==> src/rtl/chan_cmul_sym_if.sv <==
`timescale 1ns/1ps
`default_nettype none
// +--------------------------------------------------------------------------+
// | chan_cmul_sym_if : streaming I/Q bus for the channel-gain multiplier     |
// | rev 1.0                                                                  |
// +--------------------------------------------------------------------------+
interface chan_cmul_sym_if #(
  parameter int DW = 16
);
  logic [2*DW-1:0] DAT_I;
  logic            CYC_I;
  logic            STB_I;
  logic            WE_I;
  logic            ACK_O;
  logic [2*DW-1:0] DAT_O;
  logic            STB_O;
  logic            CYC_O;
  logic            WE_O;
  logic            ACK_I;

  // slave = the multiplier; master = the surrounding upstream/downstream pair
  modport slave  (input  DAT_I, CYC_I, STB_I, WE_I, ACK_I,
                  output ACK_O, DAT_O, STB_O, CYC_O, WE_O);
  modport master (output DAT_I, CYC_I, STB_I, WE_I, ACK_I,
                  input  ACK_O, DAT_O, STB_O, CYC_O, WE_O);
endinterface
`default_nettype wire

==> src/rtl/chan_cmul_sym.sv <==
`timescale 1ns/1ps
`default_nettype none
// +--------------------------------------------------------------------------+
// | chan_cmul_sym : 3-stage stallable complex gain multiplier, gain latched  |
// | per symbol. Optional macro CHAN_CMUL_SAT_EN: saturate + SAT_FLAG_O.      |
// | rev 1.0                                                                  |
// +--------------------------------------------------------------------------+
module chan_cmul_sym #(
  parameter int DW      = 16,
  parameter int FRAC    = 15,
  parameter int SYM_LEN = 480,
  parameter int CW      = 9
) (
  input  wire logic          CLK_I,
  input  wire logic          RST_I,
  chan_cmul_sym_if.slave     bus,
  input  wire logic [DW-1:0] GAIN_RE_I,
  input  wire logic [DW-1:0] GAIN_IM_I,
  input  wire logic [1:0]    MODE_I,
  output logic      [CW-1:0] SYM_CNT_O,
  output logic               SYM_END_O
`ifdef CHAN_CMUL_SAT_EN
  ,
  output logic               SAT_FLAG_O
`endif
);

  localparam logic [CW-1:0]        c_last = CW'(SYM_LEN - 1);
  localparam logic [CW-1:0]        c_one  = CW'(1);
  localparam logic signed [2*DW:0] c_half = (2*DW+1)'(1) << (FRAC - 1);

  logic                 w_halt;
  logic                 w_accept;
  logic                 w_cyc_rise;
  logic [CW-1:0]        w_idx;
  logic                 w_idx0;
  logic signed [DW-1:0] w_gre;
  logic signed [DW-1:0] w_gim;
  logic                 w_byp;

  logic                 r_cyc_d;
  logic [CW-1:0]        r_cnt;
  logic                 r_sym_end;
  logic signed [DW-1:0] r_gain_re;
  logic signed [DW-1:0] r_gain_im;
  logic                 r_byp;

  logic                 r_s1_v;
  logic                 r_s1_byp;
  logic [2*DW-1:0]      r_s1_dat;
  logic signed [DW-1:0] r_s1_gre;
  logic signed [DW-1:0] r_s1_gim;

  logic                   r_s2_v;
  logic                   r_s2_byp;
  logic [2*DW-1:0]        r_s2_dat;
  logic signed [2*DW-1:0] r_s2_prr;
  logic signed [2*DW-1:0] r_s2_pii;
  logic signed [2*DW-1:0] r_s2_pri;
  logic signed [2*DW-1:0] r_s2_pir;

  logic [2*DW-1:0] r_dat_o;
  logic            r_stb_o;
  logic            r_cyc_o;

  logic signed [DW-1:0]  w_a_re;
  logic signed [DW-1:0]  w_a_im;
  logic signed [2*DW:0]  w_re_sum;
  logic signed [2*DW:0]  w_im_sum;
  logic signed [2*DW:0]  w_re_sh;
  logic signed [2*DW:0]  w_im_sh;
  logic [DW-1:0]         w_re_out;
  logic [DW-1:0]         w_im_out;

  assign w_halt     = r_stb_o & ~bus.ACK_I;
  assign w_accept   = bus.CYC_I & bus.STB_I & bus.WE_I & ~w_halt;
  assign w_cyc_rise = bus.CYC_I & ~r_cyc_d;
  assign w_idx      = w_cyc_rise ? '0 : r_cnt;
  assign w_idx0     = (w_idx == '0);

  // The index-0 sample must already use the gain it latches
  always_comb begin
    w_gre = r_gain_re;
    w_gim = r_gain_im;
    w_byp = r_byp;
    if (w_idx0) begin
      w_gre = GAIN_RE_I;
      w_gim = (MODE_I == 2'b01) ? '0 : GAIN_IM_I;
      w_byp = (MODE_I == 2'b00);
    end
  end

  always_ff @(posedge CLK_I or posedge RST_I) begin
    if (RST_I) begin
      r_cyc_d   <= 1'b0;
      r_cnt     <= '0;
      r_sym_end <= 1'b0;
      r_gain_re <= '0;
      r_gain_im <= '0;
      r_byp     <= 1'b1;
    end else begin
      r_cyc_d   <= bus.CYC_I;
      r_sym_end <= 1'b0;
      if (w_accept) begin
        r_cnt     <= (w_idx == c_last) ? '0 : w_idx + c_one;
        r_sym_end <= (w_idx == c_last);
        if (w_idx0) begin
          r_gain_re <= w_gre;
          r_gain_im <= w_gim;
          r_byp     <= w_byp;
        end
      end else if (w_cyc_rise) begin
        r_cnt <= '0;
      end
    end
  end

  assign w_a_re = r_s1_dat[DW-1:0];
  assign w_a_im = r_s1_dat[2*DW-1:DW];

  always_ff @(posedge CLK_I or posedge RST_I) begin
    if (RST_I) begin
      r_s1_v   <= 1'b0;
      r_s1_byp <= 1'b1;
      r_s1_dat <= '0;
      r_s1_gre <= '0;
      r_s1_gim <= '0;
      r_s2_v   <= 1'b0;
      r_s2_byp <= 1'b1;
      r_s2_dat <= '0;
      r_s2_prr <= '0;
      r_s2_pii <= '0;
      r_s2_pri <= '0;
      r_s2_pir <= '0;
      r_dat_o  <= '0;
      r_stb_o  <= 1'b0;
    end else if (!w_halt) begin
      r_s1_v <= w_accept;
      if (w_accept) begin
        r_s1_byp <= w_byp;
        r_s1_dat <= bus.DAT_I;
        r_s1_gre <= w_gre;
        r_s1_gim <= w_gim;
      end
      r_s2_v <= r_s1_v;
      if (r_s1_v) begin
        r_s2_byp <= r_s1_byp;
        r_s2_dat <= r_s1_dat;
        r_s2_prr <= (2*DW)'(w_a_re) * (2*DW)'(r_s1_gre);
        r_s2_pii <= (2*DW)'(w_a_im) * (2*DW)'(r_s1_gim);
        r_s2_pri <= (2*DW)'(w_a_re) * (2*DW)'(r_s1_gim);
        r_s2_pir <= (2*DW)'(w_a_im) * (2*DW)'(r_s1_gre);
      end
      // Not halted means any held output has just been taken
      r_stb_o <= r_s2_v;
      if (r_s2_v) begin
        r_dat_o <= r_s2_byp ? r_s2_dat : {w_im_out, w_re_out};
      end
    end
  end

  always_ff @(posedge CLK_I or posedge RST_I) begin
    if (RST_I) begin
      r_cyc_o <= 1'b0;
    end else if (w_accept) begin
      r_cyc_o <= 1'b1;
    end else if (!bus.CYC_I && !r_s1_v && !r_s2_v && !r_stb_o) begin
      r_cyc_o <= 1'b0;
    end
  end

  assign w_re_sum = {r_s2_prr[2*DW-1], r_s2_prr} - {r_s2_pii[2*DW-1], r_s2_pii} + c_half;
  assign w_im_sum = {r_s2_pri[2*DW-1], r_s2_pri} + {r_s2_pir[2*DW-1], r_s2_pir} + c_half;
  assign w_re_sh  = w_re_sum >>> FRAC;
  assign w_im_sh  = w_im_sum >>> FRAC;

`ifdef CHAN_CMUL_SAT_EN
  localparam logic signed [2*DW:0] c_max = (2*DW+1)'((1 << (DW - 1)) - 1);
  localparam logic signed [2*DW:0] c_min = ~c_max;

  logic w_re_hi;
  logic w_re_lo;
  logic w_im_hi;
  logic w_im_lo;
  logic r_sat_flag;

  assign w_re_hi  = (w_re_sh > c_max);
  assign w_re_lo  = (w_re_sh < c_min);
  assign w_im_hi  = (w_im_sh > c_max);
  assign w_im_lo  = (w_im_sh < c_min);
  assign w_re_out = w_re_hi ? c_max[DW-1:0] : (w_re_lo ? c_min[DW-1:0] : w_re_sh[DW-1:0]);
  assign w_im_out = w_im_hi ? c_max[DW-1:0] : (w_im_lo ? c_min[DW-1:0] : w_im_sh[DW-1:0]);

  always_ff @(posedge CLK_I or posedge RST_I) begin
    if (RST_I) begin
      r_sat_flag <= 1'b0;
    end else if (!w_halt && r_s2_v && !r_s2_byp &&
                 (w_re_hi || w_re_lo || w_im_hi || w_im_lo)) begin
      r_sat_flag <= 1'b1;
    end else if (w_cyc_rise) begin
      r_sat_flag <= 1'b0;
    end
  end

  assign SAT_FLAG_O = r_sat_flag;
`else
  logic w_unused_hi;

  assign w_re_out    = w_re_sh[DW-1:0];
  assign w_im_out    = w_im_sh[DW-1:0];
  assign w_unused_hi = ^{w_re_sh[2*DW:DW], w_im_sh[2*DW:DW]};
`endif

  assign bus.ACK_O = w_accept;
  assign bus.DAT_O = r_dat_o;
  assign bus.STB_O = r_stb_o;
  assign bus.WE_O  = r_stb_o;
  assign bus.CYC_O = r_cyc_o;
  assign SYM_CNT_O = r_cnt;
  assign SYM_END_O = r_sym_end;

endmodule
`default_nettype wire

==> src/flat_wrapper.sv <==
// flat-port wrapper written by rule: the top's interface ports become plain ports
module chan_cmul_sym_flat 
#(
  parameter int DW      = 16,
  parameter int FRAC    = 15,
  parameter int SYM_LEN = 480,
  parameter int CW      = 9
)
  (CLK_I, RST_I, GAIN_RE_I, GAIN_IM_I, MODE_I, SYM_CNT_O, SYM_END_O, bus_DAT_I, bus_CYC_I, bus_STB_I, bus_WE_I, bus_ACK_I, bus_ACK_O, bus_DAT_O, bus_STB_O, bus_CYC_O, bus_WE_O);
  chan_cmul_sym_if #(.DW(DW)) bus_i ();
  input  wire logic CLK_I;
  input  wire logic RST_I;
  input  wire logic [DW-1:0] GAIN_RE_I;
  input  wire logic [DW-1:0] GAIN_IM_I;
  input  wire logic [1:0] MODE_I;
  output logic      [CW-1:0] SYM_CNT_O;
  output logic SYM_END_O;
  input wire logic [$bits(bus_i.DAT_I)-1:0] bus_DAT_I;
  input wire logic [$bits(bus_i.CYC_I)-1:0] bus_CYC_I;
  input wire logic [$bits(bus_i.STB_I)-1:0] bus_STB_I;
  input wire logic [$bits(bus_i.WE_I)-1:0] bus_WE_I;
  input wire logic [$bits(bus_i.ACK_I)-1:0] bus_ACK_I;
  output wire logic [$bits(bus_i.ACK_O)-1:0] bus_ACK_O;
  output wire logic [$bits(bus_i.DAT_O)-1:0] bus_DAT_O;
  output wire logic [$bits(bus_i.STB_O)-1:0] bus_STB_O;
  output wire logic [$bits(bus_i.CYC_O)-1:0] bus_CYC_O;
  output wire logic [$bits(bus_i.WE_O)-1:0] bus_WE_O;
  assign bus_i.DAT_I = bus_DAT_I;
  assign bus_i.CYC_I = bus_CYC_I;
  assign bus_i.STB_I = bus_STB_I;
  assign bus_i.WE_I = bus_WE_I;
  assign bus_i.ACK_I = bus_ACK_I;
  assign bus_ACK_O = bus_i.ACK_O;
  assign bus_DAT_O = bus_i.DAT_O;
  assign bus_STB_O = bus_i.STB_O;
  assign bus_CYC_O = bus_i.CYC_O;
  assign bus_WE_O = bus_i.WE_O;
  chan_cmul_sym #(.DW(DW), .FRAC(FRAC), .SYM_LEN(SYM_LEN), .CW(CW)) u_core (.CLK_I(CLK_I), .RST_I(RST_I), .bus(bus_i), .GAIN_RE_I(GAIN_RE_I), .GAIN_IM_I(GAIN_IM_I), .MODE_I(MODE_I), .SYM_CNT_O(SYM_CNT_O), .SYM_END_O(SYM_END_O));
endmodule
==> config.mk <==
export PLATFORM = ihp-sg13g2
export DESIGN_NAME = chan_cmul_sym_flat
export DESIGN_NICKNAME = d
export VERILOG_FILES = /design/src/rtl/chan_cmul_sym_if.sv /design/src/rtl/chan_cmul_sym.sv /design/src/flat_wrapper.sv
export SDC_FILE = /design/constraint.sdc
export NUM_CORES = 2
export LEC_CHECK = 0
export BUFFER_PORTS_ARGS = -buffer_cell sg13g2_buf_2
export CAP_MARGIN = 40
export CORE_UTILIZATION = 35
export DETAILED_ROUTE_END_ITERATION = 10
export PLACE_DENSITY = 0.54
export SLEW_MARGIN = 10
export SYNTH_ARGS = -nofsm -noshare
export SYNTH_HDL_FRONTEND = slang
export SYNTH_SLANG_ARGS = --single-unit
==> constraint.sdc <==
create_clock -name CLK_I -period 9.65 [get_ports CLK_I]
set_input_delay 0.965 -clock CLK_I [delete_from_list [all_inputs] [get_ports CLK_I]]
set_output_delay 0.965 -clock CLK_I [all_outputs]
set_load 0.01 [all_outputs]
Word-level counts from Yosys, hierarchy flattened
Index checks and enable logic that the tools add are counted.
- memories kept: 0
- word-level logic and storage cells: 65
- input port bits: 72
- RAM bits: 0
- bits in latches: 0
- output and inout bits: 46
- register bits: 302
- bits in read-only memories: 0
- bitwise logic cells: 8
- muxes and demuxes: 11
- add/sub/neg operators: 5
- shifts and indexed selects: 0
- reduce and logical (&&, ||, !) cells: 14
- magnitude comparators: 0
- multipliers: 4
- div/mod/pow operators: 0
- equal/unequal tests: 2
- operators with widths (kind ; count):
    multiplier 16 x 16 -> 31 bit ; 4
    adder 31 x 15 -> 31 bit, second input constant ; 2
    2-to-1 mux 16 bit ; 3
    2-to-1 mux 32 bit ; 1
    adder 31 bit ; 1
    subtractor 31 bit ; 1
    2-to-1 mux 9 bit ; 3
    adder 9 x 1 -> 9 bit, second input constant ; 1
    equality test 9 bit, second input constant ; 1
    logical NOT 9 bit ; 1
    AND reduction 2 bit ; 4
    bitwise AND 1 bit ; 5
    logical NOT 1 bit ; 4
    2-to-1 mux 1 bit ; 4
    logical AND 1 bit ; 3
    NOT 1 bit ; 3
    equality test 2 x 1 -> 1 bit, second input constant ; 1
    logical NOT 2 bit ; 1
    nonzero test 2 bit ; 1

Longest topological paths before layout
- depth after elaboration: 6
- gate-level depth with buffers: 44
- gate-level depth less buffers: 32

Worst setup path after synthesis
No wires, ideal clock.
- kind: register to register
- from: reg u_core.r_s1_gre[1]
- to: reg u_core.r_s2_prr[29]
- cell stages (with the launch flop): 40
- arrival time: 4.154 ns
- setup slack: 5.369 ns
- path buffers: 7
- path through: dfrbpq_1 > buf_16 > nand2_1 > xnor2_1 > xnor2_1 > xor2_1 > xnor2_1 > xor2_1 > buf_4 > and4_1 > or3_1 > buf_1 > nand3_1 > buf_1 > and3_1 > o21ai_1 > a221oi_1 > or4_1 > (+4 left out) > a21oi_2 > nand2b_2 > a21oi_1 > a21o_1 > a21o_1 > buf_4 > o21ai_1 > a21oi_2 > o21ai_1 > a21o_2 > a21o_2 > o21ai_1 > o21ai_1 > buf_2 > a21o_1 > o21ai_1 > xor2_1 > o21ai_1
- longest elaborated chain between the ends: 1
- RTL lines (item ; RTL line ; RTL):
    from (decl) ; chan_cmul_sym.sv:51 ; logic signed [DW-1:0] r_s1_gre;
    from (signal assigned) ; chan_cmul_sym.sv:142 ; r_s1_gre <= w_gre;
    multiplier 16 x 16 -> 31 bit ; chan_cmul_sym.sv:149 ; r_s2_prr <= (2*DW)'(w_a_re) * (2*DW)'(r_s1_gre);
    to (signal assigned) ; chan_cmul_sym.sv:149 ;
    to (decl) ; chan_cmul_sym.sv:57 ; logic signed [2*DW-1:0] r_s2_prr;
Every way passes these cells.
A chain may end at the register's enable or synchronous reset.

Worst setup path after layout
- from: reg u_core.r_s1_dat[0]
- to: reg u_core.r_s2_pri[30]
- longest elaborated chain between the ends: 1
- RTL lines (item ; RTL line ; RTL):
    from (decl) ; chan_cmul_sym.sv:50 ; logic [2*DW-1:0] r_s1_dat;
    from (signal assigned) ; chan_cmul_sym.sv:141 ; r_s1_dat <= bus.DAT_I;
    multiplier 16 x 16 -> 31 bit ; chan_cmul_sym.sv:151 ; r_s2_pri <= (2*DW)'(w_a_re) * (2*DW)'(r_s1_gim);
    to (signal assigned) ; chan_cmul_sym.sv:151 ;
    to (decl) ; chan_cmul_sym.sv:59 ; logic signed [2*DW-1:0] r_s2_pri;
Every way passes these cells.

==> qor.yml <==
clock_skew_ns: 0.0390
grt_setup_unrepaired: "no"
place_congestion: 0.491
drt-total-wl_um: 290000
run_status: "complete, no violations"
wl_per_cell_um: 28.6
cts_buffers: 47
detail_route.iter0.violations: 3555
drive_above_1_share: 0.0247
grt_max_degree: 9
viasPerCell: 6.32
ys_seq_area_frac: 0.126
synth-xor-area-share: 0.271
setup_slack_ns: 3.72
avgSynthCellArea_um2: 11.2
max-slew-margin-rel: 0.675
rows: 152
finalSetupViolCount: 0
critPathRequiredTime_ns: 9.85
synth_comb_area_leader: "simple AND/OR/NAND/NOR gates"
synthSimpleGateAreaFrac: 0.293
syn_to_final_growth_pct: -2.95
path_clk_slew_ns: 0.03
h-tree-depth: 3
hpwl_um: 248000
io_buffers: 117
grt_pass1_vias: 60800
ys_types: 39
final_max_slew_viol_count: 0
ys_warn_count: 1
stdcell_area_um2: 114000
critPathLaunchType: "flip-flop"
slowest_delay_ns: 0.35
path_class: "flip-flop to flip-flop"
nNetsFinal: 10200
clock_sinks: 302
cts_tree: "done"
netlist_instances: 10500
worst_pin_slew_ns: 0.816
fillers: 22600
synth_mux_area_frac: 0.0144
synth-seq-cells: 302
core_area_um2: 333000
drv_fanout: 0
initial_utilization: 0.353
fin_tns_setup_ns: 0
die_area_um2: 377000
grt_pass1_wl_um: 431000
fmax_mhz: 169
min_path_type: "flip-flop to flip-flop"
cts_resized: 0
ioPinCount: 118
dp_slack_ns: 3.75
overflow: 0
drtPass1Iterations: 5
maxCapViolations: 0
cts_buffer_depth: 3
mostFrequentLayoutCell: "nand2_1"
fin_crit_sh: 0.615
dr_total_vias: 64100
hold_buffers: 0
synth_compound_area_frac: 0.186
min_period_ns: 5.93
finalCoreUtilization: 0.343
ant_nets: 0
placed_area_um2: 112000
synth_ff_type: "dfrbpq_1"
syn_area_um2: 117000
die_h_um: 614
grtUsageTotal: 0.0960
critPathMaxFanout: 8
taps: 0
layout_common_cells: "nand2_1, xnor2_1, o21ai_1"
endpoint_kind: "flip-flop"
root_buffer: "buf_16"
synth_fp_nets: 10500
worstSkewPairLatency_ns: 0.35
hold_viol_final: 0
dieWidth_um: 614
antenna_found_initial: 3
postCtsSetupRepairBufs: 0
arrival_ns: 6.13
antenna_cells: 0
drc: 0
slowest_stage: "o21ai_1"
==> worst max-delay path, delay by kind of cell (launching register included) <==
| kind | cells | cell delay, ns |
|---|---|---|
| compound gates | 14 | 1.81 |
| xor+xnor | 9 | 1.33 |
| buf+inv | 8 | 1.35 |
| flops | 1 | 0.23 |
| simple gates | 7 | 1.10 |
==> cell families after synthesis <==
| kind of cell | Yosys count |
|---|---|
| AO/OA/AOI/OAI | 2236 |
| flip-flops | 302 |
| XOR/XNOR | 2190 |
| multiplexers | 93 |
| AND/OR/NAND/NOR | 4230 |
| buffers and inverters | 1426 |
==> per-layer routing <==
metal,routed length (µm),up-vias,GRT usage
Metal3,138000,1824,0.168
Metal5,879,-,0.000970
Metal4,13800,18,0.00413
Metal2,137000,29200,0.214
Metal1,-,33100,-
==> cells in the mapped netlist, types with 169 or more instances <==
cell      count  share of area
a21o_1      170          0.018
buf_2       169          0.013
or2_1       298          0.023
inv_1       272          0.013
buf_1       795          0.049
nor2_1      729          0.045
xor2_1      521          0.064
nor2b_1     198          0.015
o21ai_1    1201          0.093
xnor2_1    1669           0.21
nand2_1    1895           0.12
a21oi_1     587          0.045
and2_1      345          0.027
nand2b_1    261          0.020
dfrbpq_1    302           0.13
==> final timing paths <==
path | from | to | slack, ns | depth (start not counted)
min | u_core.bus.DAT_O[17] | u_core.bus.DAT_O[17] | 0.28 | 2
max reg2reg | u_core.r_s1_dat[0] | u_core.r_s2_pri[30] | 3.72 | 38
min in group asynchronous | RST_I | u_core.bus.DAT_O[6] | 1.07 | 3
max | u_core.r_s1_dat[0] | u_core.r_s2_pri[30] | 3.72 | 38
min reg2reg | u_core.bus.DAT_O[17] | u_core.bus.DAT_O[17] | 0.28 | 2
max in group asynchronous | RST_I | u_core.r_s1_dat[4] | 6.72 | 10
==> registers in the layout, indices dropped and copies added, names as in the netlist, 31 cells and up <==
register and flops:
u_core.r_s2_prr 31, u_core.r_s2_pir 31, u_core.r_s2_dat 32, u_core.r_s2_pii 31, u_core.bus.DAT_O 32, u_core.r_s2_pri 31, u_core.r_s1_dat 32
==> area by class of cell <==
type                            count  area (µm²)  area share
Clock inverter                      1        7.26   0.0000636
Sequential cell                   302       14800       0.130
Timing Repair Buffer              768        5840      0.0512
Multi-Input combinational cell   8749       89700       0.786
Clock buffer                       49        2220      0.0195
Inverter                          277        1520      0.0133
==> per-stage QoR <==
stage	std cells	hold WS [ns]
floorplan	10500	0.260
global placement	10100	0.272
detailed placement	10100	0.276
CTS	10100	0.264
global route	10100	0.297
finish	10100	0.279
Power is left out: the tool's default activity adds up to more than one toggle a clock period on the data nets, which glitch-free logic cannot reach.
